$ cat src/rtl/vga_frame_reader.sv
// Prefetches RGB565 frame pixels from burst memory into a FIFO and serves them to the
// VGA driver one cycle after each data_req. The read address restarts on every v_sync fall.
module vga_frame_reader #(
  parameter int H_PIXELS   = 1024,
  parameter int V_LINES    = 768,
  parameter int BASE_ADDR  = 0,
  parameter int ADDR_W     = 24,
  parameter int BURST_LEN  = 64,
  parameter int FIFO_DEPTH = 256
) (
  input  logic              sys_clk,
  input  logic              rst,
  input  logic              v_sync,
  input  logic              data_req,
  output logic [15:0]       data,
  output logic              mem_rd_req,
  output logic [ADDR_W-1:0] mem_rd_addr,
  input  logic              mem_rd_ack,
  input  logic              mem_rd_valid,
  input  logic [15:0]       mem_rd_data,
  output logic              underflow
);

  localparam int TOTAL   = H_PIXELS * V_LINES;
  localparam int PTR_W   = $clog2(FIFO_DEPTH);
  localparam int FILL_W  = PTR_W + 1;
  localparam int CNT_W   = (BURST_LEN > 1) ? $clog2(BURST_LEN) : 1;
  localparam int FETCH_W = $clog2(TOTAL + 1);

  localparam logic [FILL_W-1:0]  FILL_FULL    = FILL_W'(FIFO_DEPTH);
  localparam logic [FILL_W-1:0]  FILL_MAX_REQ = FILL_W'(FIFO_DEPTH - BURST_LEN);
  localparam logic [FETCH_W-1:0] FETCH_TOTAL  = FETCH_W'(TOTAL);
  localparam logic [FETCH_W-1:0] FETCH_STEP   = FETCH_W'(BURST_LEN);
  localparam logic [ADDR_W-1:0]  ADDR_BASE    = ADDR_W'(BASE_ADDR);
  localparam logic [ADDR_W-1:0]  ADDR_STEP    = ADDR_W'(BURST_LEN);
  localparam logic [CNT_W-1:0]   CNT_LAST     = CNT_W'(BURST_LEN - 1);

  typedef enum logic [1:0] {IDLE, REQ, DATA} state_t;

  state_t              state;
  logic                v_sync_d;
  logic                discard;
  logic [FETCH_W-1:0]  fetched;
  logic [CNT_W-1:0]    beat_cnt;
  logic [15:0]         fifo_mem [FIFO_DEPTH];
  logic [PTR_W-1:0]    wr_ptr;
  logic [PTR_W-1:0]    rd_ptr;
  logic [FILL_W-1:0]   fill;

  logic fs;
  logic pop;
  logic wen;
  logic space_ok;
  logic last_beat;

  // A frame start behaves like an empty FIFO for the reader and a discard for the writer.
  assign fs        = v_sync_d & ~v_sync;
  assign pop       = data_req & (fill != '0) & ~fs;
  assign wen       = mem_rd_valid & ~discard & ~fs & ((fill != FILL_FULL) | pop);
  assign space_ok  = (fill <= FILL_MAX_REQ);
  assign last_beat = mem_rd_valid & (beat_cnt == CNT_LAST);

  always_ff @(posedge sys_clk) begin
    if (wen) fifo_mem[wr_ptr] <= mem_rd_data;
  end

  always_ff @(posedge sys_clk or posedge rst) begin
    if (rst) begin
      v_sync_d  <= 1'b1;
      data      <= 16'h0000;
      underflow <= 1'b0;
      wr_ptr    <= '0;
      rd_ptr    <= '0;
      fill      <= '0;
    end else begin
      v_sync_d <= v_sync;
      if (data_req) begin
        data      <= pop ? fifo_mem[rd_ptr] : 16'h0000;
        underflow <= underflow | ~pop;
      end
      if (fs) begin
        wr_ptr <= '0;
        rd_ptr <= '0;
        fill   <= '0;
      end else begin
        if (wen) wr_ptr <= wr_ptr + PTR_W'(1);
        if (pop) rd_ptr <= rd_ptr + PTR_W'(1);
        case ({wen, pop})
          2'b10:   fill <= fill + FILL_W'(1);
          2'b01:   fill <= fill - FILL_W'(1);
          default: fill <= fill;
        endcase
      end
    end
  end

  always_ff @(posedge sys_clk or posedge rst) begin
    if (rst) begin
      state       <= IDLE;
      mem_rd_req  <= 1'b0;
      mem_rd_addr <= ADDR_BASE;
      fetched     <= '0;
      discard     <= 1'b0;
      beat_cnt    <= '0;
    end else begin
      case (state)
        IDLE: begin
          if (fs) begin
            mem_rd_addr <= ADDR_BASE;
            fetched     <= '0;
          end else if ((fetched < FETCH_TOTAL) && space_ok) begin
            state      <= REQ;
            mem_rd_req <= 1'b1;
          end
        end
        REQ: begin
          if (fs) discard <= 1'b1;
          if (mem_rd_ack) begin
            mem_rd_req <= 1'b0;
            state      <= DATA;
            beat_cnt   <= mem_rd_valid ? CNT_W'(1) : '0;
          end
        end
        DATA: begin
          if (last_beat) begin
            state    <= IDLE;
            beat_cnt <= '0;
            // A burst interrupted by a frame start rewinds the fetch pointer instead of advancing it.
            if (discard | fs) begin
              mem_rd_addr <= ADDR_BASE;
              fetched     <= '0;
              discard     <= 1'b0;
            end else begin
              mem_rd_addr <= mem_rd_addr + ADDR_STEP;
              fetched     <= fetched + FETCH_STEP;
            end
          end else begin
            if (mem_rd_valid) beat_cnt <= beat_cnt + CNT_W'(1);
            if (fs) discard <= 1'b1;
          end
        end
        default: state <= IDLE;
      endcase
    end
  end

endmodule

$ cat config.mk
export PLATFORM = asap7
export DESIGN_NAME = vga_frame_reader
export DESIGN_NICKNAME = d
export VERILOG_FILES = /design/src/rtl/vga_frame_reader.sv
export SDC_FILE = /design/constraint.sdc
export NUM_CORES = 2
export LEC_CHECK = 0
export BUFFER_PORTS_ARGS = -buffer_cell BUFx4_ASAP7_75t_R
export CAP_MARGIN = 10
export CORE_UTILIZATION = 52
export CORNER = TC
export CTS_CLUSTER_SIZE = 8
export DETAILED_ROUTE_END_ITERATION = 10
export PLACE_DENSITY = 0.73
export SKIP_LAST_GASP = 1
export SYNTH_ARGS = -nofsm -noshare
export SYNTH_HDL_FRONTEND = slang
export SYNTH_SLANG_ARGS = --single-unit
$ cat constraint.sdc
# times in ps, capacitances in fF
create_clock -name sys_clk -period 475 [get_ports sys_clk]
set_clock_uncertainty 15 [all_clocks]
set_input_delay 23.75 -clock sys_clk [delete_from_list [all_inputs] [get_ports sys_clk]]
set_output_delay 23.75 -clock sys_clk [all_outputs]
set_load 2 [all_outputs]
After elaboration in Yosys (flattened, before gate mapping)
Memories as Yosys holds them, arrays and structs flattened.
Index checks and enable logic that the tools add are counted.
- memory bits (writable): 4096
- ROM bits: 0
- input port bits: 22
- bits in latches: 0
- memories kept: 1
- logic and storage cells: 98
- register bits after elaboration: 97
- memories (name ; depth ; bits a word ; rd ports ; clocked after Yosys merged registers in ; write ports ; RTL line ; RTL):
    fifo_mem ; 256 ; 16 ; 1 ; 0 ; 1 ; 45 ; logic [15:0] fifo_mem [FIFO_DEPTH];
- div/mod/pow operators: 0
- add/sub/neg operators: 7
- muxes and demuxes: 35
- reductions and logical operators: 14
- $lt $le $gt $ge: 2
- equal/unequal tests: 13
- multiply operators: 0
- bitwise logic cells: 14
- shift-type cells: 0
- operator list (operator ; number):
    two-way mux 24 bit ; 3
    two-way mux 20 bit ; 3
    case mux 24 bit (2 select lines) ; 1
    case mux 20 bit (2 select lines) ; 1
    two-way mux 8 bit ; 4
    adder 24 x 7 -> 24 bit, second input constant ; 1
    adder 20 x 7 -> 20 bit, second input constant ; 1
    less-than comparator 20 bit, second input constant ; 1
    two-way mux 6 bit ; 3
    case mux 9 bit (2 select lines) ; 1
    adder 8 x 1 -> 8 bit, second input constant ; 2
    two-way mux 16 bit ; 1
    case mux 6 bit (2 select lines) ; 1
    != test 2 bit, second input constant ; 5
    nonzero test 2 bit ; 5
    adder 9 x 1 -> 9 bit, second input constant ; 1
    less-or-equal comparator 9 x 8 -> 1 bit, second input constant ; 1
    two-way mux 1 bit ; 9
    two-way mux 9 bit ; 1
    != test 9 bit, second input constant ; 1
    nonzero test 9 bit ; 1
    subtractor 9 x 1 -> 9 bit, second input constant ; 1
    two-way mux 2 bit ; 4
    AND reduction 4 bit ; 2
    15 further kinds ; 31

Longest topological paths before layout
- depth in word-level cells: 9
- depth in mapped cells: 15
- depth with buffers taken out: 13

Least setup slack after synthesis
OpenSTA, ideal clock, no wires.
- path type: register -> register
- start: register fill[2]
- end: register fill[7]
- cell stages (with the launch flop): 16
- path slack: -57.8 ps
- arrival time: 498.8 ps
- cell sequence: DFFASRHQNx1 > BUFx2 > NAND2x1 > OR5x1 > BUFx2 > AND2x2 > NAND2x1 > INVx1 > FAx1 > INVx1 > FAx1 > OR5x1 > NOR2x1 > AO21x1 > OAI21x1 > AO21x1
- word-level cells in the longest chain between the ends: 8
- elaborated cells on any way between the ends: 13
- those cells by class: 2 x add/sub; 3 x eq/ne; 2 x mux; 4 x bitwise; 2 x reduce/logical
- RTL lines (what ; RTL line ; RTL):
    start: declaration ; 48 ; logic [FILL_W-1:0] fill;
    start signal: assignment ; 89 ; 2'b10: fill <= fill + FILL_W'(1);
    start signal: assignment ; 90 ; 2'b01: fill <= fill - FILL_W'(1);
    start signal: assignment ; 91 ; default: fill <= fill;
    nonzero test 9 bit ; 58 ; assign pop = data_req & (fill != '0) & ~fs;
    AND 1 bit (2 in series) ; 58 ;
    bitwise OR 1 bit ; 59 ; assign wen = mem_rd_valid & ~discard & ~fs & ((fill != FILL_FULL) | pop);
    AND 1 bit ; 59 ;
    == test 2 x 1 -> 1 bit / == test 2 bit (equally long branches) ; 88 ; case ({wen, pop})
    case mux 9 bit (2 select lines) ; 88 ;
    two-way mux 9 bit ; 81 ; if (fs) begin
Parallel ways exist; a longest one is shown, timed or not.
A chain may end at the register's enable or synchronous reset.

Final worst setup path
- start: register rd_ptr[0]
- end: register data[1]
- word-level cells in the longest chain between the ends: 2
- RTL lines (what ; RTL line ; RTL):
    start: declaration ; 47 ; logic [PTR_W-1:0] rd_ptr;
    start signal: assignment ; 87 ; if (pop) rd_ptr <= rd_ptr + PTR_W'(1);
    memory (256 x 16 bit) ; - ;
    two-way mux 16 bit ; 78 ; data <= pop ? fifo_mem[rd_ptr] : 16'h0000;
    end signal: assignment ; 78 ;
    end: declaration ; 15 ; output logic [15:0] data,
No other way between the ends.

==> metrics.txt <==
# TYPE chip_impl_metric gauge
chip_impl_metric{name="worst_hold_path.num_cells",unit=""} 6
chip_impl_info{name="tritoncts",value="built"} 1
chip_impl_metric{name="fp.coreArea",unit="um2"} 5360
chip_impl_metric{name="fin_total_pwr",unit="uW"} 37500
chip_impl_metric{name="synth_largest_type_area_fraction",unit=""} 0.428
chip_impl_metric{name="routabilityCongestion",unit=""} 0.612
chip_impl_metric{name="worstMarginPinSlew",unit="ps"} 280
chip_impl_metric{name="timing.reg2reg.setup_slack",unit="ps"} -42
chip_impl_metric{name="clk_pin_slew_worst_paths",unit="ps"} 11
chip_impl_metric{name="n_antenna_cell",unit=""} 0
chip_impl_metric{name="setup-violations-final",unit=""} 16
chip_impl_metric{name="path_depth",unit=""} 12
chip_impl_metric{name="final-seq-area",unit="um2"} 1230
chip_impl_metric{name="yosys_warnings",unit=""} 1
chip_impl_metric{name="worst_stage_delay_on_the_critical_path",unit="ps"} 67
chip_impl_metric{name="routed_via_density",unit=""} 8.54
chip_impl_metric{name="post_syn_area_per_cell",unit="um2"} 0.124
chip_impl_metric{name="drt_first_iter_violations",unit=""} 5269
chip_impl_metric{name="drt_pass1_iterations",unit=""} 6
chip_impl_metric{name="leakagePower",unit="uW"} 3.23
chip_impl_metric{name="worst_slack",unit="ps"} -41.7
chip_impl_info{name="synth-main-ff-cell",value="DFFHQNx1"} 1
chip_impl_info{name="critPathTopFamily",value="compound AO/OA/AOI/OAI gates"} 1
chip_impl_metric{name="worst-r2r-cell-count",unit=""} 12
chip_impl_info{name="violations",value="setup timing"} 1
chip_impl_metric{name="grtUsageTotal",unit=""} 0.147
chip_impl_metric{name="maxClockFrequency",unit="MHz"} 1940
chip_impl_metric{name="timing.critical_path.fanout_max",unit=""} 58
chip_impl_metric{name="cts.sink_count",unit=""} 4181
chip_impl_metric{name="nets",unit=""} 22500
chip_impl_info{name="r2r-end",value="data[1]"} 1
chip_impl_metric{name="dp_hpwl",unit="um"} 46000
chip_impl_info{name="slowest_stage",value="DFFASRHQNx1"} 1
chip_impl_info{name="grt_setup_unrepaired",value="yes"} 1
chip_impl_metric{name="horizontal_extent_of_the_die",unit="um"} 75.3
chip_impl_info{name="holdCritPathClass",value="input port to flop"} 1
chip_impl_info{name="r2r-start",value="rd_ptr[0]"} 1
chip_impl_metric{name="n_fill_cell",unit=""} 24800
chip_impl_metric{name="hold-worst-slack",unit="ps"} 24.8
chip_impl_metric{name="grt_overflow",unit=""} 0
chip_impl_metric{name="wl_per_cell",unit="um"} 3.13
chip_impl_metric{name="ir_drop_worst_case_vdd",unit="uV"} 6830
chip_impl_metric{name="yosysSeqAreaShare",unit=""} 0.439
chip_impl_metric{name="layout-drive-gt1-share",unit=""} 0.207
chip_impl_metric{name="clk-insertion-delay-late",unit="ps"} 153
chip_impl_metric{name="synthesis.instances",unit=""} 22500
chip_impl_metric{name="placementRows",unit=""} 271
chip_impl_metric{name="critical_path.n_buffers_inverters",unit=""} 5
chip_impl_metric{name="ctsLongestPathBuffers",unit=""} 4
chip_impl_info{name="worstHoldEndpoint",value="fifo_mem[143][2]"} 1
chip_impl_metric{name="post_synth_num_cell_types",unit=""} 39
chip_impl_info{name="cp_common_cell",value="BUFx6f"} 1
chip_impl_metric{name="port_buffers",unit=""} 57
chip_impl_info{name="yosysMostFrequentCell",value="AO21x1"} 1
chip_impl_info{name="endpoint_kind",value="flop"} 1
chip_impl_metric{name="maxSlewHeadroom",unit=""} 0.126
chip_impl_metric{name="io_pins",unit=""} 64
chip_impl_metric{name="postSynthRegisterBits",unit=""} 4181
chip_impl_info{name="synth_commonest_cells",value="4124 x AO21x1, 4096 x DFFHQNx1, 3895 x NOR2x1"} 1
chip_impl_metric{name="floorplan.die_area",unit="um2"} 5670
chip_impl_metric{name="cp.arrival",unit="ps"} 638
chip_impl_metric{name="die_height",unit="um"} 75.3
chip_impl_metric{name="timing_max_transition_violations_final",unit=""} 0
chip_impl_metric{name="multi_input_area",unit="um2"} 1330
chip_impl_metric{name="grt_first_pass_wirelength",unit="um"} 104000
chip_impl_metric{name="worst-endpoint-required",unit="ps"} 596
chip_impl_metric{name="ant_nets",unit=""} 0
chip_impl_metric{name="start_util",unit=""} 0.521
chip_impl_info{name="netlist_top_cells_area",value="DFFHQNx1 43%, AO21x1 13%, NOR2x1 12%"} 1
chip_impl_metric{name="cts.htree.levels",unit=""} 6
chip_impl_metric{name="via_count",unit=""} 200000
chip_impl_metric{name="ys_async_sr_fraction",unit=""} 0.0203
chip_impl_metric{name="finalHoldViolCount",unit=""} 0
chip_impl_metric{name="vias_in_the_first_global_route",unit=""} 169000
chip_impl_metric{name="synthesis_to_finish_area_growth",unit="%"} 11.6
chip_impl_metric{name="final_min_period_over_clock_period",unit=""} 1.09
chip_impl_metric{name="layout_min_cycle_time",unit="ps"} 517
chip_impl_metric{name="post-route-drc-count",unit=""} 0
chip_impl_metric{name="routed_wirelength",unit="um"} 73000
chip_impl_metric{name="pin_count_of_the_biggest_net_entering_global_routing",unit=""} 89
chip_impl_metric{name="max_cap_violations",unit=""} 0
chip_impl_metric{name="syn_area",unit="um2"} 2790
chip_impl_metric{name="p_per_area",unit="nW/um2"} 12000
chip_impl_metric{name="total_cts_buffers",unit=""} 592
chip_impl_info{name="run_status",value="complete, but fails checks"} 1
chip_impl_info{name="hold_path_startpoint",value="mem_rd_data[2]"} 1
chip_impl_info{name="timing.critical_path.from_type",value="flop"} 1
chip_impl_info{name="cp_cell_sequence",value="BUFx6f, INVx13, BUFx6f, BUFx6f, BUFx24, NAND2x1, OA211x2, OR5x1, AO21x1, AND4x2, AO22x1, AO222x2"} 1
chip_impl_info{name="clock-root-buffer",value="BUFx16f"} 1
chip_impl_info{name="crit_path_class",value="flop to flop"} 1
chip_impl_info{name="yosysTopAreaCell",value="DFFHQNx1"} 1
==> metrics by stage <==
step / util / setup slack, ps / area (um2) / TNS [ps] / std cells
floorplan: - / 3.73 / 2800 / 0 / 22600
global placement: 0.524 / -21.9 / 2810 / -176 / 22500
detailed placement: 0.524 / -20.2 / 2810 / -178 / 22500
CTS: 0.580 / -17.7 / 3110 / -89.7 / 23300
global route: 0.582 / -34.0 / 3120 / -482 / 23400
finish: 0.582 / -41.7 / 3120 / -483 / 23400
==> power by group <==
group | switching, uW | total (uW) | internal, uW
logic | 4960 | 9100 | 4140
registers | 120 | 10800 | 10700
clock network | 4840 | 17600 | 12800
total | 9910 | 37500 | 27600
==> logic make-up after synthesis <==
| family | synth area share |
|---|---|
| adders and majority gates | 0.000146 |
| xor gates and xnor gates | 0.00110 |
| DFF | 0.439 |
| and+or+nand+nor | 0.247 |
| buffers and inverters | 0.0858 |
| other | 0.0000313 |
| AOI/OAI and AO/OA | 0.227 |
==> repair_timing <==
item                       4_1_cts  5_1_grt
cloned                          21       15
setup buffers                   16       30
pin swaps                       42       43
hold endpoints to repair      4184        0
setup endpoints to repair       15      194
hold buffers                   143        0
==> layout by cell type, fill, tap and decap left out, types with 18 or more instances in the layout <==
cell type,count
INVx1,1918
AO33x2,147
OA211x2,1853
OR4x1,65
DFFASRHQNx1,85
BUFx12f,73
BUFx4,51
AND3x1,331
BUFx4f,28
INVx8,29
AND2x2,220
OA33x2,23
DFFHQNx1,4096
NOR2x1,3894
BUFx10,41
AO21x1,4114
OR5x1,203
AND4x1,36
BUFx3,582
OA21x2,234
OR3x1,535
BUFx24,603
BUFx2,163
OAI21x1,18
NAND2x1,2457
TIEHIx1,85
BUFx6f,488
==> tightest hold or removal path: stages <==
cell and delay, ps:
BUFx2 15, BUFx2 17, BUFx2 18, BUFx8 24
BUFx2 52, AO21x1 38
==> worst max-delay path by stage <==
stage | slack (ps) | startpoint | end
floorplan | 4 | fill[6] | fill[7]
global placement | -22 | rd_ptr[1] | data[13]
detailed placement | -20 | rd_ptr[1] | data[5]
CTS | -18 | rd_ptr[1] | data[6]
global route | -34 | rd_ptr[0] | data[1]
finish | -42 | rd_ptr[0] | data[1]
==> state kept, by name (all words and copies together), names as in the netlist, 2 cells and up <==
name         flops
fifo_mem      4096
rd_ptr           8
beat_cnt         6
mem_rd_addr     18
wr_ptr           8
state            2
data            16
fetched         14
fill             9
==> final cells by class <==
cell class / count / share of cell area
Clock buffer: 629 / 0.0851
Multi-Input combinational cell: 14300 / 0.426
Timing Repair inverter: 1 / 0.0000374
Tie cell: 91 / 0.00128
Inverter: 1925 / 0.0272
Timing Repair Buffer: 1422 / 0.0556
Tap cell: 815 / 0.00762
Sequential cell: 4181 / 0.393
Clock inverter: 46 / 0.00383
==> metal layers <==
metal | track usage | routed length, um | vias up
M4 | 0.0547 | 12000 | 1480
M7 | 0.000472 | 36 | -
M3 | 0.284 | 33400 | 14800
M1 | - | - | 74000
M2 | 0.353 | 25400 | 109000
M5 | 0.0282 | 2130 | 46
M6 | 0.0000974 | 44 | 14
Power figures use the tool's default switching activity.
